`src/rtl/miner_tx_sched_pkg.sv`:
```
// miner_tx_sched_pkg: frame constants, scheduler state encoding and the frame byte builder.
package miner_tx_sched_pkg;
  localparam logic [7:0] HDR_DEF = 8'hA5;
  localparam logic [2:0] FRAME_LEN = 3'd7;
  localparam logic [2:0] ACK_LEN = 3'd1;
  localparam int IDX_W = 4;
  typedef enum logic [2:0] {IDLE, GRANT, STROBE, WAIT_BUSY, WAIT_DONE, NEXT} state_t;
  // Ack frames carry their single byte in the low nonce byte.
  function automatic logic [7:0] frame_byte(input logic [7:0] hdr, input logic ack, input logic [2:0] n,
                                            input logic [IDX_W-1:0] idx, input logic [31:0] nc);
    logic [7:0] ix;
    logic [7:0] b;
    ix = {{(8-IDX_W){1'b0}}, idx};
    case (n)
      3'd0: b = hdr;
      3'd1: b = ix;
      3'd2: b = nc[7:0];
      3'd3: b = nc[15:8];
      3'd4: b = nc[23:16];
      3'd5: b = nc[31:24];
      default: b = ix ^ nc[7:0] ^ nc[15:8] ^ nc[23:16] ^ nc[31:24];
    endcase
    return ack ? nc[7:0] : b;
  endfunction
endpackage

```
`src/rtl/miner_tx_sched_rr_pick.sv`:
```
// rr_pick: combinational round-robin pick, searching upward from last_grant+1 with wrap.
module rr_pick import miner_tx_sched_pkg::*; #(
  parameter int CORES = 1
) (
  input  logic [CORES-1:0] req,
  input  logic [IDX_W-1:0] last_grant,
  output logic             valid,
  output logic [IDX_W-1:0] index
);
  logic [IDX_W-1:0] w_c;
  // Walk the distance downward so the nearest requester after last_grant wins.
  always_comb begin
    valid = 1'b0;
    index = '0;
    w_c = '0;
    for (int k = CORES; k >= 1; k--) begin
      w_c = IDX_W'((32'(last_grant) + 32'(k)) % 32'(CORES));
      if (|(req & (CORES'(1) << w_c))) begin
        valid = 1'b1;
        index = w_c;
      end
    end
  end
endmodule

```
`src/rtl/miner_tx_sched.sv`:
```
// miner_tx_sched: serialises host acks and round-robin hash-core results into UART byte frames.
module miner_tx_sched import miner_tx_sched_pkg::*; #(
  parameter int         CORES = 1,
  parameter logic [7:0] HDR   = HDR_DEF
) (
  input  logic                  clk,
  input  logic                  rst_n,
  input  logic [CORES-1:0]      req,
  input  logic [32*CORES-1:0]   nonce,
  output logic [CORES-1:0]      gnt,
  input  logic                  ack_req,
  input  logic [7:0]            ack_byte,
  output logic                  ack_done,
  output logic                  transmit,
  output logic [7:0]            tx_byte,
  input  logic                  is_transmitting,
  output logic                  busy
);
  state_t           r_state;
  logic             r_ack;
  logic [2:0]       r_cnt;
  logic [IDX_W-1:0] r_idx;
  logic [IDX_W-1:0] r_last;
  logic [31:0]      r_nonce;
  logic [CORES-1:0] r_gnt;
  logic             r_ack_done;
  logic             r_tx;
  logic             r_busy;
  logic [7:0]       r_byte;
  logic             w_valid;
  logic [IDX_W-1:0] w_idx;
  logic [31:0]      w_nonce;
  logic             w_last;

  rr_pick #(.CORES(CORES)) u_pick (.req(req), .last_grant(r_last), .valid(w_valid), .index(w_idx));

  assign w_nonce  = 32'(nonce >> (32 * w_idx));
  assign w_last   = r_cnt == ((r_ack ? ACK_LEN : FRAME_LEN) - 3'd1);
  assign gnt      = r_gnt;
  assign ack_done = r_ack_done;
  assign transmit = r_tx;
  assign tx_byte  = r_byte;
  assign busy     = r_busy;

  // Selection is captured on the IDLE exit edge so gnt is visible during GRANT.
  always_ff @(posedge clk or negedge rst_n) begin
    if (!rst_n) begin
      r_state    <= IDLE;
      r_ack      <= 1'b0;
      r_cnt      <= '0;
      r_idx      <= '0;
      r_last     <= IDX_W'(CORES - 1);
      r_nonce    <= '0;
      r_gnt      <= '0;
      r_ack_done <= 1'b0;
      r_tx       <= 1'b0;
      r_busy     <= 1'b0;
      r_byte     <= '0;
    end else begin
      r_gnt      <= '0;
      r_ack_done <= 1'b0;
      r_tx       <= 1'b0;
      case (r_state)
        IDLE: if (ack_req) begin
          r_ack   <= 1'b1;
          r_nonce <= {24'd0, ack_byte};
          r_idx   <= '0;
          r_busy  <= 1'b1;
          r_state <= GRANT;
        end else if (w_valid) begin
          r_ack   <= 1'b0;
          r_nonce <= w_nonce;
          r_idx   <= w_idx;
          r_last  <= w_idx;
          r_gnt   <= CORES'(1) << w_idx;
          r_busy  <= 1'b1;
          r_state <= GRANT;
        end
        GRANT: begin
          r_cnt   <= '0;
          r_byte  <= frame_byte(HDR, r_ack, 3'd0, r_idx, r_nonce);
          r_tx    <= 1'b1;
          r_state <= STROBE;
        end
        STROBE: r_state <= WAIT_BUSY;
        WAIT_BUSY: if (is_transmitting) r_state <= WAIT_DONE;
        WAIT_DONE: if (!is_transmitting) begin
          r_ack_done <= r_ack & w_last;
          r_state    <= NEXT;
        end
        NEXT: if (w_last) begin
          r_busy  <= 1'b0;
          r_state <= IDLE;
        end else begin
          r_cnt   <= r_cnt + 3'd1;
          r_byte  <= frame_byte(HDR, r_ack, r_cnt + 3'd1, r_idx, r_nonce);
          r_tx    <= 1'b1;
          r_state <= STROBE;
        end
        default: r_state <= IDLE;
      endcase
    end
  end
endmodule
```
`config.mk`:
```
export PLATFORM = asap7
export DESIGN_NAME = miner_tx_sched
export DESIGN_NICKNAME = d
export VERILOG_FILES = /design/src/rtl/miner_tx_sched_pkg.sv /design/src/rtl/miner_tx_sched_rr_pick.sv /design/src/rtl/miner_tx_sched.sv
export SDC_FILE = /design/constraint.sdc
export NUM_CORES = 1
export LEC_CHECK = 0
export ABC_CLOCK_PERIOD_IN_PS = 410
export BUFFER_PORTS_ARGS = -buffer_cell BUFx2_ASAP7_75t_R
export CORE_MARGIN = 3
export CORE_UTILIZATION = 50
export CORNER = TC
export CTS_CLUSTER_DIAMETER = 15
export DETAILED_ROUTE_END_ITERATION = 16
export GPL_TIMING_DRIVEN = 0
export PLACE_DENSITY = 0.73
export SKIP_LAST_GASP = 1
export SYNTH_ARGS = -nofsm -noshare
export SYNTH_HDL_FRONTEND = slang
export SYNTH_SLANG_ARGS = --single-unit
```
`constraint.sdc`:
```
# times in ps, capacitances in fF
create_clock -name clk -period 410 [get_ports clk]
set_clock_uncertainty 5 [all_clocks]
set_input_delay 41 -clock clk [delete_from_list [all_inputs] [get_ports clk]]
set_output_delay 41 -clock clk [all_outputs]
set_load 2 [all_outputs]
```
`asap7_excerpts/config.mk`:
```
# From asap7/config.mk (excerpt)
# A value set with ?= is a default, which the design's own settings replace.
export DONT_USE_CELLS          = *x1p*_ASAP7* *xp*_ASAP7*
export DONT_USE_CELLS          += SDF* ICG*
export PLACE_DENSITY ?= 0.60
export MIN_ROUTING_LAYER       ?= M2
export MIN_CLK_ROUTING_LAYER   ?= M4
export MAX_ROUTING_LAYER       ?= M7
```
`asap7_excerpts/tech.lef`:
```
# From asap7/lef/asap7_tech_1x_201209.lef (excerpt)
LAYER M1
  TYPE ROUTING ;
  DIRECTION VERTICAL ;
  PITCH 0.036 ;
  WIDTH 0.018 ;
END M1
LAYER M2
  TYPE ROUTING ;
  DIRECTION HORIZONTAL ;
  WIDTH 0.018 ;
  PITCH 0.045 0.036 ;
END M2
LAYER M3
  TYPE ROUTING ;
  DIRECTION VERTICAL ;
  PITCH 0.036 ;
  WIDTH 0.018 ;
END M3
LAYER M4
  TYPE ROUTING ;
  DIRECTION HORIZONTAL ;
  PITCH 0.048 ;
  WIDTH 0.024 ;
END M4
LAYER M5
  TYPE ROUTING ;
  DIRECTION VERTICAL ;
  PITCH 0.048 ;
  WIDTH 0.024 ;
END M5
LAYER M6
  TYPE ROUTING ;
  DIRECTION HORIZONTAL ;
  PITCH 0.064 ;
  WIDTH 0.032 ;
END M6
LAYER M7
  TYPE ROUTING ;
  DIRECTION VERTICAL ;
  PITCH 0.064 ;
  WIDTH 0.032 ;
  TYPE ROUTING ;
  DIRECTION VERTICAL ;
END M7
# From asap7/lef/asap7sc7p5t_28_R_1x_220121a.lef (excerpt)
SITE asap7sc7p5t
  CLASS CORE ;
  SIZE 0.054 BY 0.270 ;
END asap7sc7p5t
```
`asap7_excerpts/setRC.tcl`:
```
# From asap7/setRC.tcl (excerpt)
# kohm/um and fF/um, for estimates until the routed wires are extracted.
set_layer_rc -layer M2 -resistance 4.62311E-02 -capacitance 1.84542E-01
set_layer_rc -layer M3 -resistance 3.63251E-02 -capacitance 1.53955E-01
set_layer_rc -layer M4 -resistance 2.03083E-02 -capacitance 1.89434E-01
set_layer_rc -layer M5 -resistance 1.93005E-02 -capacitance 1.71593E-01
set_layer_rc -layer M6 -resistance 1.18619E-02 -capacitance 1.76146E-01
set_layer_rc -layer M7 -resistance 1.25311E-02 -capacitance 1.47030E-01
set_wire_rc -signal -resistance 3.23151E-02 -capacitance 1.73323E-01
set_wire_rc -clock -resistance 5.13971E-02 -capacitance 1.44549E-01
```
`asap7_excerpts/cells.lib`:
```
/* Excerpt of the cell library that the flow read, with its values unchanged. Cells: for some kinds
   of gate, the type with the most instances after synthesis (run 1). Some cells of the worst setup
   path after layout (run 1) are included. Delay tables are given for some arcs of that path, cut to
   the rows and columns near its slews and loads. Where several tables fit an arc's edges, the
   slowest sets its delay; tables that set no delay on this path are left out. The other tables are
   samples, cut to their first index points. All files have the units and conditions of the first.
   Other cells, attributes and tables are omitted. */
/* asap7/lib/NLDM/asap7sc7p5t_AO_RVT_TT_nldm_211120.lib.gz */
library (asap7sc7p5t_AO_RVT_TT_nldm_211120) {
  delay_model : table_lookup;
  capacitive_load_unit (1,ff);
  leakage_power_unit : "1pW";
  time_unit : "1ps";
  voltage_unit : "1V";
  nom_temperature : 25;
  nom_voltage : 0.7;
  operating_conditions (PVT_0P7V_25C) {
    process : 1;
    temperature : 25;
    voltage : 0.7;
  }
  lu_table_template (delay_template_7x7_x1) {
    variable_1 : input_net_transition;
    variable_2 : total_output_net_capacitance;
  }
  power_lut_template (power_template_7x7_x1) {
    variable_1 : input_transition_time;
    variable_2 : total_output_net_capacitance;
  }
  cell (AO22x1_ASAP7_75t_R) {
    area : 0.13122;
    leakage_power () {
      value : 109.675;
    }
    pin (Y) {
      direction : output;
      function : "(A1 * A2) + (B1 * B2)";
      timing () {
        related_pin : "A2";
        timing_sense : positive_unate;
        timing_type : combinational;
        when : "(A1 * !B1 * B2)";
        cell_rise (delay_template_7x7_x1) {
          index_1 ("20, 40");
          index_2 ("0.72, 1.44, 2.88");
          values ( \
            "26.2418, 29.8596, 36.2066", \
            "31.8018, 35.4712, 41.8559" \
          );
        }
      }
      internal_power () {
        related_pin : "B2";
        when : "(!A1 * !A2 * B1)";
        rise_power (power_template_7x7_x1) {
          index_1 ("5, 10, 20");
          index_2 ("0.72, 1.44");
          values ( \
            "0.103749, 0.108001", \
            "0.10092, 0.104738", \
            "0.0961387, 0.0986518" \
          );
        }
      }
    }
    pin (A1) {
      direction : input;
      capacitance : 0.373286;
    }
    pin (A2) {
      direction : input;
      capacitance : 0.408576;
    }
    pin (B1) {
      direction : input;
      capacitance : 0.396932;
    }
    pin (B2) {
      direction : input;
      capacitance : 0.423442;
    }
  }
}
/* asap7/lib/NLDM/asap7sc7p5t_INVBUF_RVT_TT_nldm_220122.lib.gz */
library (asap7sc7p5t_INVBUF_RVT_TT_nldm_211120) {
  lu_table_template (delay_template_7x7_x1) {
    variable_1 : input_net_transition;
    variable_2 : total_output_net_capacitance;
  }
  cell (BUFx2_ASAP7_75t_R) {
    area : 0.0729;
    pin (Y) {
      direction : output;
      function : "A";
      timing () {
        related_pin : "A";
        timing_sense : positive_unate;
        timing_type : combinational;
        cell_rise (delay_template_7x7_x1) {
          index_1 ("40, 80, 160");
          index_2 ("5.76, 11.52");
          values ( \
            "37.1229, 48.6769", \
            "44.615, 56.2311", \
            "54.6971, 66.3408" \
          );
        }
      }
    }
    pin (A) {
      direction : input;
      capacitance : 0.534279;
    }
  }
  cell (INVx1_ASAP7_75t_R) {
    area : 0.04374;
    leakage_power () {
      value : 51.1588;
    }
    pin (Y) {
      direction : output;
      function : "!A";
    }
    pin (A) {
      direction : input;
      capacitance : 0.619928;
    }
  }
}
/* asap7/lib/NLDM/asap7sc7p5t_SEQ_RVT_TT_nldm_220123.lib */
library (asap7sc7p5t_SEQ_RVT_TT_nldm_220123) {
  lu_table_template (delay_template_7x7) {
    variable_1 : input_net_transition;
    variable_2 : total_output_net_capacitance;
  }
  power_lut_template (passive_power_template_7x1) {
    variable_1 : input_transition_time;
  }
  cell (DFFASRHQNx1_ASAP7_75t_R) {
    area : 0.37908;
    leakage_power () {
      value : 288.555;
    }
    pin (QN) {
      direction : output;
      function : "IQN";
      timing () {
        related_pin : "CLK";
        timing_sense : non_unate;
        timing_type : rising_edge;
        cell_rise (delay_template_7x7) {
          index_1 ("40, 80");
          index_2 ("2.88, 5.76");
          values ( \
            "75.668, 89.7751", \
            "83.5705, 97.6775" \
          );
        }
      }
    }
    pin (CLK) {
      direction : input;
      capacitance : 0.462899;
      internal_power () {
        when : "(!D * !RESETN * !SETN * !QN)";
        rise_power (passive_power_template_7x1) {
          index_1 ("5, 10, 20");
          values ( \
            "0.267014, 0.264108, 0.259228" \
          );
        }
      }
    }
    pin (D) {
      direction : input;
      capacitance : 0.561679;
    }
    pin (RESETN) {
      direction : input;
      capacitance : 0.73979;
    }
    pin (SETN) {
      direction : input;
      capacitance : 1.07945;
    }
    ff (IQN,IQNN) {
      clear : "!SETN";
      clocked_on : "CLK";
      next_state : "!D";
      preset : "!RESETN";
    }
  }
}
/* asap7/lib/NLDM/asap7sc7p5t_SIMPLE_RVT_TT_nldm_211120.lib.gz */
library (asap7sc7p5t_SIMPLE_RVT_TT_nldm_211120) {
  lu_table_template (delay_template_7x7_x1) {
    variable_1 : input_net_transition;
    variable_2 : total_output_net_capacitance;
  }
  cell (AND3x1_ASAP7_75t_R) {
    area : 0.08748;
    pin (Y) {
      direction : output;
      function : "(A * B * C)";
      timing () {
        related_pin : "B";
        timing_sense : positive_unate;
        timing_type : combinational;
        cell_rise (delay_template_7x7_x1) {
          index_1 ("40, 80");
          index_2 ("2.88, 5.76, 11.52");
          values ( \
            "40.6426, 52.5282, 75.4107", \
            "46.6283, 58.6928, 81.8073" \
          );
        }
      }
      timing () {
        related_pin : "C";
        timing_sense : positive_unate;
        timing_type : combinational;
        cell_rise (delay_template_7x7_x1) {
          index_1 ("20, 40, 80, 160");
          index_2 ("5.76, 11.52");
          values ( \
            "48.0218, 70.8849", \
            "51.1692, 74.0579", \
            "56.0574, 79.0223", \
            "62.7533, 85.8418" \
          );
        }
      }
    }
    pin (A) {
      direction : input;
      capacitance : 0.589755;
    }
    pin (B) {
      direction : input;
      capacitance : 0.553015;
    }
    pin (C) {
      direction : input;
      capacitance : 0.55229;
    }
  }
}
```
# The excerpt's cells in the synthesized netlist (run 1)
# synth_cell_usage
lib_cell	n	total_area_um2
INVx1	60	2.624
DFFASRHQNx1	51	19.333
AO22x1	25	3.280
AND3x1	8	0.700
BUFx2	7	0.510
other types (27)	149	17.306
total	300	43.755

# Cell delays on the worst setup path of the routed design (run 1)
# Extracted parasitics: loads include the wires, and delays are computed at the effective capacitance, not at the whole load.
# layout_path_start
path_kind	register -> register
launch_clk_at_ps	56.5
# layout_path_arcs
lib_cell	arc	edges	input_wire_delay_ps	input_slew_ps	output_load_fF	arc_delay_ps	out_arrival_ps
DFFASRHQNx1	CLK->QN	rise->rise	0.0	43.0	5.40	88.1	144.6
AND3x1	B->Y	rise->rise	0.9	62.5	4.37	50.0	195.5
AND3x1	C->Y	rise->rise	0.5	45.9	6.15	52.8	248.7
BUFx2	A->Y	rise->rise	1.9	62.2	5.84	41.1	291.7
AO22x1	A2->Y	rise->rise	1.1	31.4	0.81	29.8	322.6
# layout_capture
t_arrival_ps	322.7
required_ps	445.8
setup_slack_ps	123.0

==> results of run 1 <==
-- how the worst max path moves through the flow --
stage | startpoint | slack, ps | end | cells past startpoint
2_1_floorplan | r_cnt[1] | 155 | tx_byte[1] | 6
3_3_place_gp | r_state[1] | 135 | r_nonce[26] | 4
3_5_place_dp | r_state[1] | 131 | r_nonce[29] | 4
4_1_cts | r_state[1] | 126 | r_nonce[26] | 4
5_1_grt | r_state[1] | 114 | r_nonce[29] | 4
6_report | r_state[1] | 123 | r_nonce[29] | 4
-- what timing repair did --
item                       4_1_cts  5_1_grt
hold endpoints to repair        25        0
setup endpoints to repair        0        0
hold buffers                    25        0
-- layout make-up --
cell class	count	share of cell area, %
multi-input cells	174	37.8
flip-flops and latches	51	35.4
repair buffers	81	10.8
inverters	61	4.92
tie cells	51	4.09
well taps	66	3.53
plain buffers	13	2.00
clock buffers	8	1.44
-- cell families (layout without fill, tap and decap cells) --
| kind of cell | count (synthesis) | after routing | synth area share (%) |
|---|---|---|---|
| simple gates | 53 | 53 | 11.2 |
| xor+xnor | 25 | 25 | 9.16 |
| compound gates | 96 | 96 | 26.7 |
| flops | 51 | 51 | 44.2 |
| other cells | 1 | 51 | 0.100 |
| buf+inv | 74 | 163 | 8.63 |
-- registers in the layout, summed over array words and instances (netlist names) --
signal	flops
ack_done	1
r_nonce	32
gnt	1
r_ack	1
r_state	3
busy	1
r_cnt	3
transmit	1
tx_byte	8
-- layer usage --
metal,up-vias,GRT usage [%]
M7,-,0
M6,0,0
M5,0,2.78
M4,42,2.70
M3,209,9.41
M2,1763,10.2
M1,1256,-
-- tightest hold or removal path: stages --
cell and delay, ps:
BUFx2 19, AOI21x1 11, AO21x1 18
-- where the power goes --
part,switching [mW],internal [mW],total [mW]
clock network,0.0439,0.0312,0.0751
registers,0.0637,0.213,0.276
logic,0.167,0.214,0.382
-- cell usage in the layout (no fill, tap or decap), drive strengths merged --
cell	synthesis	layout
OA22	4	4
AND2	2	2
AO221	5	5
OA21	4	4
BUF	13	102
TIEHI	1	51
NAND2	19	19
AO21	13	13
OR3	10	10
OA222	3	3
OR2	4	4
XNOR2	22	22
OR4	2	2
AND4	7	7
AO32	2	2
DFFASRHQN	51	51
AO22	28	28
AND3	8	8
OAI21	11	11
XOR2	3	3
OAI22	1	1
AOI21	9	9
INV	61	61
OA211	16	16
AND5	1	1
-- per-stage QoR --
stage / hold slack, ps / utilization, % / area, sq um / worst slack [ps] / power (mW)
after floorplan: 14.8 / - / 45.9 / 155 / 0.591
after global placement: 61.4 / 62.8 / 51.9 / 135 / 0.653
after detailed placement: 61.6 / 62.8 / 51.9 / 131 / 0.660
after CTS: 4.53 / 65.9 / 54.6 / 126 / 0.735
after global routing: 2.61 / 65.9 / 54.6 / 114 / 0.763
final: 4.76 / 65.9 / 54.6 / 123 / 0.733
==> out/qor.csv, run 1 <==
metric,value,unit
Tmin final,287,ps
"Buf+Inv Stages, Crit Path",1,
most used flip-flop cell after synthesis,DFFASRHQNx1,
Final Net Count,483,
cts repair resizes,0,
Hold Path Origin,req,
sequential share of the synthesized area,44.2,%
remaining antenna violation count,0,
WP data arrival,323,ps
Critical Path Start Type,register,
Via density,6.48,
unrepaired setup endpoints after global routing,false,
row count,33,
Max-Cap Viols,0,
Die H,15.4,microns
family with the most delay on the worst path,simple AND/OR/NAND/NOR gates,
clk buf depth,2,
core area,82.8,sq um
Worst IR Drop VDD,3630,uV
clock tree from TritonCTS,built,
# fillers,479,
post-synthesis cell count,300,
Seq cells post-synth,51,
Placed Cells,472,
total grt overflow,0,
highest metal used,M5,
Yosys cell types,32,
worst-path fanout max,10,
CP Class,register to register,
DR WL/cell,1.99,microns
most frequent cell after synthesis,INVx1,
R2R Setup Slk,123,ps
cell type with the largest total area after synthesis,DFFASRHQNx1,
Crit. End Element,register,
vias in the first global route,3037,
fin. max-slew vios,0,
DRC errors left,0,
CP most frequent cell,AND3x1,
first-pass GRT wire length,1.53,mm
WL M2,336,microns
TritonCTS buffer count,5,
Routed WL,1.00,mm
max frequency,3480,MHz
Post-CTS Setup Inserts,0,
IO buf count,56,
"Largest stage delay, worst path",88,ps
htree depth,2,
pin count of the biggest net entering global routing,52,
pwr dens,13400,nW/um^2
Sequential cell area,19.3,sq um
worst relative slew slack,32.1,%
Tcrit/Tclk final,70.0,%
Reg2Reg Depth,4,
RR Startpoint,r_state[1],
Reg2Reg Capture Point,r_nonce[29],
Final Wtd Congestion,0.581,
Hold Path Cell Cnt,3,
Setup TNS,0,ps
root buf cell,BUFx2,
sequence of cells on the critical path,AND3x1 -> AND3x1 -> BUFx2 -> AO22x1,
Slew @ Worst Pin,217,ps
Syn Std Cell Area,43.8,sq um
Sink Count,51,
ratio of cells with drive above 1 in the final layout,38.7,%
I/O pin count,57,
Starting Density,52.9,%
most instantiated cells after synthesis,"60 x INVx1, 51 x DFFASRHQNx1, 25 x AO22x1, 22 x XNOR2x2, 19 x NAND2x1",
die footprint,236,sq um
syn avg cell area,0.146,sq um
area of the multi-input gates,20.6,sq um
DR WL M4,130,microns
Crit path required time,446,ps
"Clk Latency, worst-skew pair",57,ps
Initial DRC Count,75,
ANT cells,0,
GRT Overall Usage,5.11,%
M3 WL post-DR,445,microns
"Endpoint, Worst Hold",r_ack,
Final Hold Fails,0,
"Setup violations, final",0,
clock slew at reported path FFs,43,ps
Post-DP HPWL,807,microns
Leak,37.1,nW
Synth top area share,44.2,%
Die W,15.4,microns
worst min path class,input pin to register,
Area Overhead vs Synth,24.7,%
"slowest stage cell, crit path",DFFASRHQNx1,
asr flop ratio synth,100,%
via count,3270,
fin cells,505,
TritonRoute pass-1 iters,4,
status,"complete, no violations",
"top cells by area, synth","DFFASRHQNx1 44%, XNOR2x2 8.1%, AO22x1 7.5%, INVx1 6.0%, OA211x2 4.3%",
total number of yosys warnings,1,
(Power assumes the default switching activity.)
==> run 2: changes to the inputs <==
--- a/config.mk
+++ b/config.mk
@@ -5,7 +5,7 @@
 export SDC_FILE = /design/constraint.sdc
 export NUM_CORES = 1
 export LEC_CHECK = 0
-export ABC_CLOCK_PERIOD_IN_PS = 410
+export ABC_CLOCK_PERIOD_IN_PS = 240
 export BUFFER_PORTS_ARGS = -buffer_cell BUFx2_ASAP7_75t_R
 export CORE_MARGIN = 3
 export CORE_UTILIZATION = 50
@@ -13,7 +13,7 @@
 export CTS_CLUSTER_DIAMETER = 15
 export DETAILED_ROUTE_END_ITERATION = 16
 export GPL_TIMING_DRIVEN = 0
-export PLACE_DENSITY = 0.73
+export PLACE_DENSITY = 0.76
 export SKIP_LAST_GASP = 1
 export SYNTH_ARGS = -nofsm -noshare
 export SYNTH_HDL_FRONTEND = slang
==> constraint.sdc (replaced) <==
# times in ps, capacitances in fF
create_clock -name clk -period 240 [get_ports clk]
set_clock_uncertainty 5 [all_clocks]
set_input_delay 24 -clock clk [delete_from_list [all_inputs] [get_ports clk]]
set_output_delay 24 -clock clk [all_outputs]
set_load 2 [all_outputs]
==> run 2 against run 1 <==
Compared with the run above: the flow now finishes with violations (negative hold slack, negative setup slack); design area rose by 14%; clock power rose by 81%; sequential share of layout area fell by 4.3 points; sequential power rose by 69%; critical path depth rose by 2; first-iteration DRC count rose by 36%; largest cell class unchanged; routed wire length rose by 19%; worst hold slack got worse by 5.2 ps; fmax rose by 10%; global-route usage rose by 0.63 points; flip-flop and latch count did not move.
==> out/qor.csv, run 2 (synthesis results as in run 1) <==
metric,value,unit
status,finished with violations,
failing checks,"negative hold slack, negative setup slack",
worst min path class,input pin to asynchronous set/reset pin,
Crit path required time,292,ps
GRT Overall Usage,5.74,%
pwr dens,22800,nW/um^2
Final Hold Fails,3,
I/O pin count,57,
Post-DP HPWL,804,microns
core area,82.8,sq um
"Setup violations, final",40,
Final Wtd Congestion,0.561,
WP data arrival,313,ps
fin. max-slew vios,0,
most frequent cells in the layout,"131 x BUFx2, 56 x INVx1, 51 x DFFASRHQNx1, 51 x TIEHIx1, 25 x BUFx3",
Final Worst Setup Slack,-20.5,ps
clock slew at reported path FFs,48,ps
ANT cells,0,
DR WL/cell,2.07,microns
Starting Density,52.9,%
total grt overflow,0,
row count,33,
DRC errors left,0,
Area Overhead vs Synth,41.9,%
Setup TNS,-396,ps
worst-path fanout max,5,
via count,3713,
Max-Cap Viols,0,
root buf cell,BUFx2,
clock tree from TritonCTS,built,
Via density,6.42,
CP Class,register to register,
ratio of cells with drive above 1 in the final layout,52.9,%
IO buf count,56,
worst relative slew slack,29.7,%
largest reg by FF count,r_nonce,
Routed WL,1.20,mm
"Clk Latency, worst-skew pair",60,ps
utilization after layout,75.0,%
Leak,49.1,nW
die footprint,236,sq um
Slew @ Worst Pin,225,ps
pre-CTS setup slack,-37.6,ps
"slowest stage cell, crit path",DFFASRHQNx1,
Initial DRC Count,102,
Final Net Count,556,
Die H,15.4,microns
Finished Cell Area,62.1,sq um
Tcrit/Tclk final,109,%
flip-flop count of the largest register after layout,32,
max frequency,3840,MHz
Sink Count,51,
Power Total,1.41,mW
pin count of the biggest net entering global routing,52,
final hold slack,-0.402,ps
Die W,15.4,microns
Worst IR Drop VDD,5960,uV
remaining antenna violation count,0,
vias in the first global route,3416,
dpl cell area,52.2,sq um
clk buf depth,2,
Tmin final,260,ps
"Largest stage delay, worst path",73,ps
fin cells,578,
unrepaired setup endpoints after global routing,true,
htree depth,2,
sequence of cells on the critical path,BUFx3 -> OR3x1 -> AO21x2 -> BUFx6f -> OA211x2 -> AO22x2,
Critical Path Start Type,register,
Crit. End Element,register,
TritonCTS buffer count,5,
TritonRoute pass-1 iters,4,
"leading cell type in the layout, fill and taps excluded",BUFx2,
first-pass GRT wire length,1.73,mm
Placed Cells,472,
Reg2Reg Depth,6,
[run 2: cell types whose count changed in the layout (fill, tap and decap cells not counted), moves of 2 or more]
cell and delta:
AND3x1 -3, AND3x4 +3, AO22x1 -17, AO22x2 +17
BUFx2 +37, BUFx3 +20, BUFx4f +3, BUFx6f +10
INVx1 -4, INVx2 +3, INVx3 +2, NAND2x1 -4
NAND2x2 +4
[run 2: worst paths after layout]
path | slack (ps) | startpoint | to
max reg2reg | -20 | r_cnt[1] | tx_byte[7]
min | -0.4 | rst_n | tx_byte[0]
min in group clk | 4 | nonce[14] | r_nonce[14]
max in group asynchronous | 185 | rst_n | r_nonce[6]
min reg2reg | 63 | tx_byte[2] | tx_byte[2]
max | -20 | r_cnt[1] | tx_byte[7]
[run 2: layout make-up]
type,count,area [sq um]
plain buffers,13,1.59
clock buffers,7,0.744
clock inverters,1,0.0729
fillers,392,20.7
inverters,61,2.76
multi-input cells,176,21.7
flip-flops and latches,51,19.3
well taps,66,1.92
tie cells,51,2.23
repair buffers,152,11.7
[run 2: what timing repair did]
action / in CTS / in global routing
setup endpoints to repair: 44 / 39
endpoints found under the hold margin: 36 / 0
gates resized for setup: 18 / 42
setup buffers: 13 / 8
hold buffers: 69 / 0
pin swaps: 18 / 12
cloned: 1 / 7
[run 2: where the power goes]
group / internal [mW] / switching (mW)
sequential: 0.363 / 0.103
combinational: 0.470 / 0.343
clock: 0.0545 / 0.0811
total: 0.888 / 0.527
[run 2: critical path, delay by kind of cell (launching register included)]
family | cells | cell delay (ps)
compound gates | 3 | 94
buf+inv | 2 | 53
flops | 1 | 73
simple gates | 1 | 33
[run 2: per-layer routing]
layer / GRT usage (%) / vias to the layer above / wire [microns]
M1: - / 1406 / -
M2: 11.1 / 2000 / 370
M3: 11.3 / 262 / 572
M5: 2.73 / 0 / 83
M7: 0 / - / 0
M4: 2.89 / 45 / 168
M6: 0 / 0 / 0
==> run 3: changes to the inputs <==
--- a/config.mk
+++ b/config.mk
@@ -14,6 +14,7 @@
 export DETAILED_ROUTE_END_ITERATION = 16
 export GPL_TIMING_DRIVEN = 0
 export PLACE_DENSITY = 0.76
+export REMOVE_ABC_BUFFERS = 1
 export SKIP_LAST_GASP = 1
 export SYNTH_ARGS = -nofsm -noshare
 export SYNTH_HDL_FRONTEND = slang
==> run 3 against run 2 <==
Compared with the run above: the flow still finishes with violations (negative hold slack, negative setup slack); sequential share of layout area up 1.4 points; critical endpoint is now tx_byte[5]; count of clock-buffer cells in the layout down 1; fmax down 0.96%; worst hold slack worse by 1.5 ps.
==> out/qor.csv, run 3 (synthesis results as in run 1) <==
metric,value,unit
Finished Cell Area,59.5,sq um
worst-path fanout max,6,
htree depth,2,
final hold slack,-1.92,ps
pwr dens,22000,nW/um^2
first-pass GRT wire length,1.69,mm
TritonRoute pass-1 iters,4,
row count,33,
Setup TNS,-177,ps
remaining antenna violation count,0,
WP data arrival,314,ps
"Setup violations, final",9,
clock slew at reported path FFs,44,ps
Final Wtd Congestion,0.587,
Crit path required time,291,ps
clock tree from TritonCTS,built,
Final Net Count,542,
via count,3625,
largest reg by FF count,r_nonce,
max frequency,3800,MHz
status,finished with violations,
Final Worst Setup Slack,-23.0,ps
vias in the first global route,3371,
Tmin final,263,ps
IO buf count,56,
Die W,15.4,microns
"Clk Latency, worst-skew pair",56,ps
pin count of the biggest net entering global routing,52,
CP Launch Point,r_cnt[2],
worst min path class,input pin to asynchronous set/reset pin,
Post-DP HPWL,728,microns
unrepaired setup endpoints after global routing,true,
Die H,15.4,microns
DRC errors left,0,
Slew @ Worst Pin,219,ps
Tcrit/Tclk final,110,%
Critical Path Start Type,register,
fin. max-slew vios,0,
# fillers,425,
TritonCTS buffer count,5,
failing checks,"negative hold slack, negative setup slack",
I/O pin count,57,
total grt overflow,0,
most frequent cells in the layout,"129 x BUFx2, 57 x INVx1, 51 x DFFASRHQNx1, 51 x TIEHIx1, 25 x AO22x1",
CP Class,register to register,
Area Overhead vs Synth,35.9,%
clk buf depth,2,
Leak,43.3,nW
GRT Overall Usage,5.56,%
Initial DRC Count,105,
Sink Count,51,
worst relative slew slack,31.6,%
Final Hold Fails,3,
Routed WL,1.10,mm
die footprint,236,sq um
Max-Cap Viols,0,
core area,82.8,sq um
Crit. End Element,register,
"leading cell type in the layout, fill and taps excluded",BUFx2,
Via density,6.45,
Starting Density,52.9,%
flip-flop count of the largest register after layout,32,
RR Startpoint,r_cnt[2],
DR WL/cell,1.96,microns
Worst IR Drop VDD,5350,uV
ratio of cells with drive above 1 in the final layout,46.8,%
ANT cells,0,
dpl cell area,50.9,sq um
root buf cell,BUFx2,
[run 3: cell count changes in the layout (fill, tap and decap cells not counted), sizes merged]
cell   previous run  this run
AO21             13        14
OAI21            11        13
INV              62        61
BUF             172       155
AND3              9         8
[run 3: through the flow]
stage | cells | util [%] | power [mW] | setup slack, ps | hold slack [ps]
final | 562 | 71.8 | 1.31 | -23.0 | -1.92
after global routing | 562 | 71.8 | 1.36 | -28.9 | 2.67
after CTS | 557 | 71.1 | 1.28 | -19.5 | 3.46
after detailed placement | 459 | 61.5 | 1.10 | -85.2 | 44.6
after global placement | 459 | 61.5 | 1.09 | -85.4 | 44.4
after floorplan | 337 | - | 0.988 | -48.2 | -2.16
[run 3: path summary, 6_finish.rpt]
check	endpoint	slack, ps	cells after the start
min in group clk	r_state[1]	7	4
max reg2reg	tx_byte[5]	-23	5
max in group asynchronous	r_nonce[27]	185	1
min reg2reg	r_nonce[0]	61	1
min	r_ack	-2	1
max	tx_byte[5]	-23	5
[run 3: worst max-delay path, stage by stage, from the launching register on]
cell and delay, ps:
DFFASRHQNx1 84, BUFx3 31, OR3x1 37, AO21x2 37, OA211x2 42, AO22x2 26
[run 3: repair_timing]
action	CTS	global route
hold endpoints to repair	35	0
cloned	2	2
hold buffers	67	0
pin swaps	13	4
setup buffers	23	3
gates resized for setup	10	1
endpoints found under the setup margin	47	39
[run 3: power by group]
part           total (mW)  internal (mW)  switching (mW)
combinational       0.747          0.422           0.325
sequential          0.464          0.363           0.101
clock              0.0986         0.0256          0.0730
total                1.31          0.810           0.499
[run 3: area by class of cell]
cell class	count	area (sq um)	area share, %
Multi-Input combinational cell	178	21.4	36.0
Sequential cell	51	19.3	32.5
Timing Repair Buffer	149	11.4	19.1
Inverter	61	2.74	4.61
Tie cell	51	2.23	3.75
Tap cell	66	1.92	3.24
Clock buffer	6	0.437	0.736
[run 3: per-layer routing]
layer	track usage, %	vias up	routed length, microns
M5	3.02	4	90
M3	10.5	281	504
M7	0	-	0
M2	11.3	1903	357
M6	0	0	2
M1	-	1380	-
M4	2.55	57	148
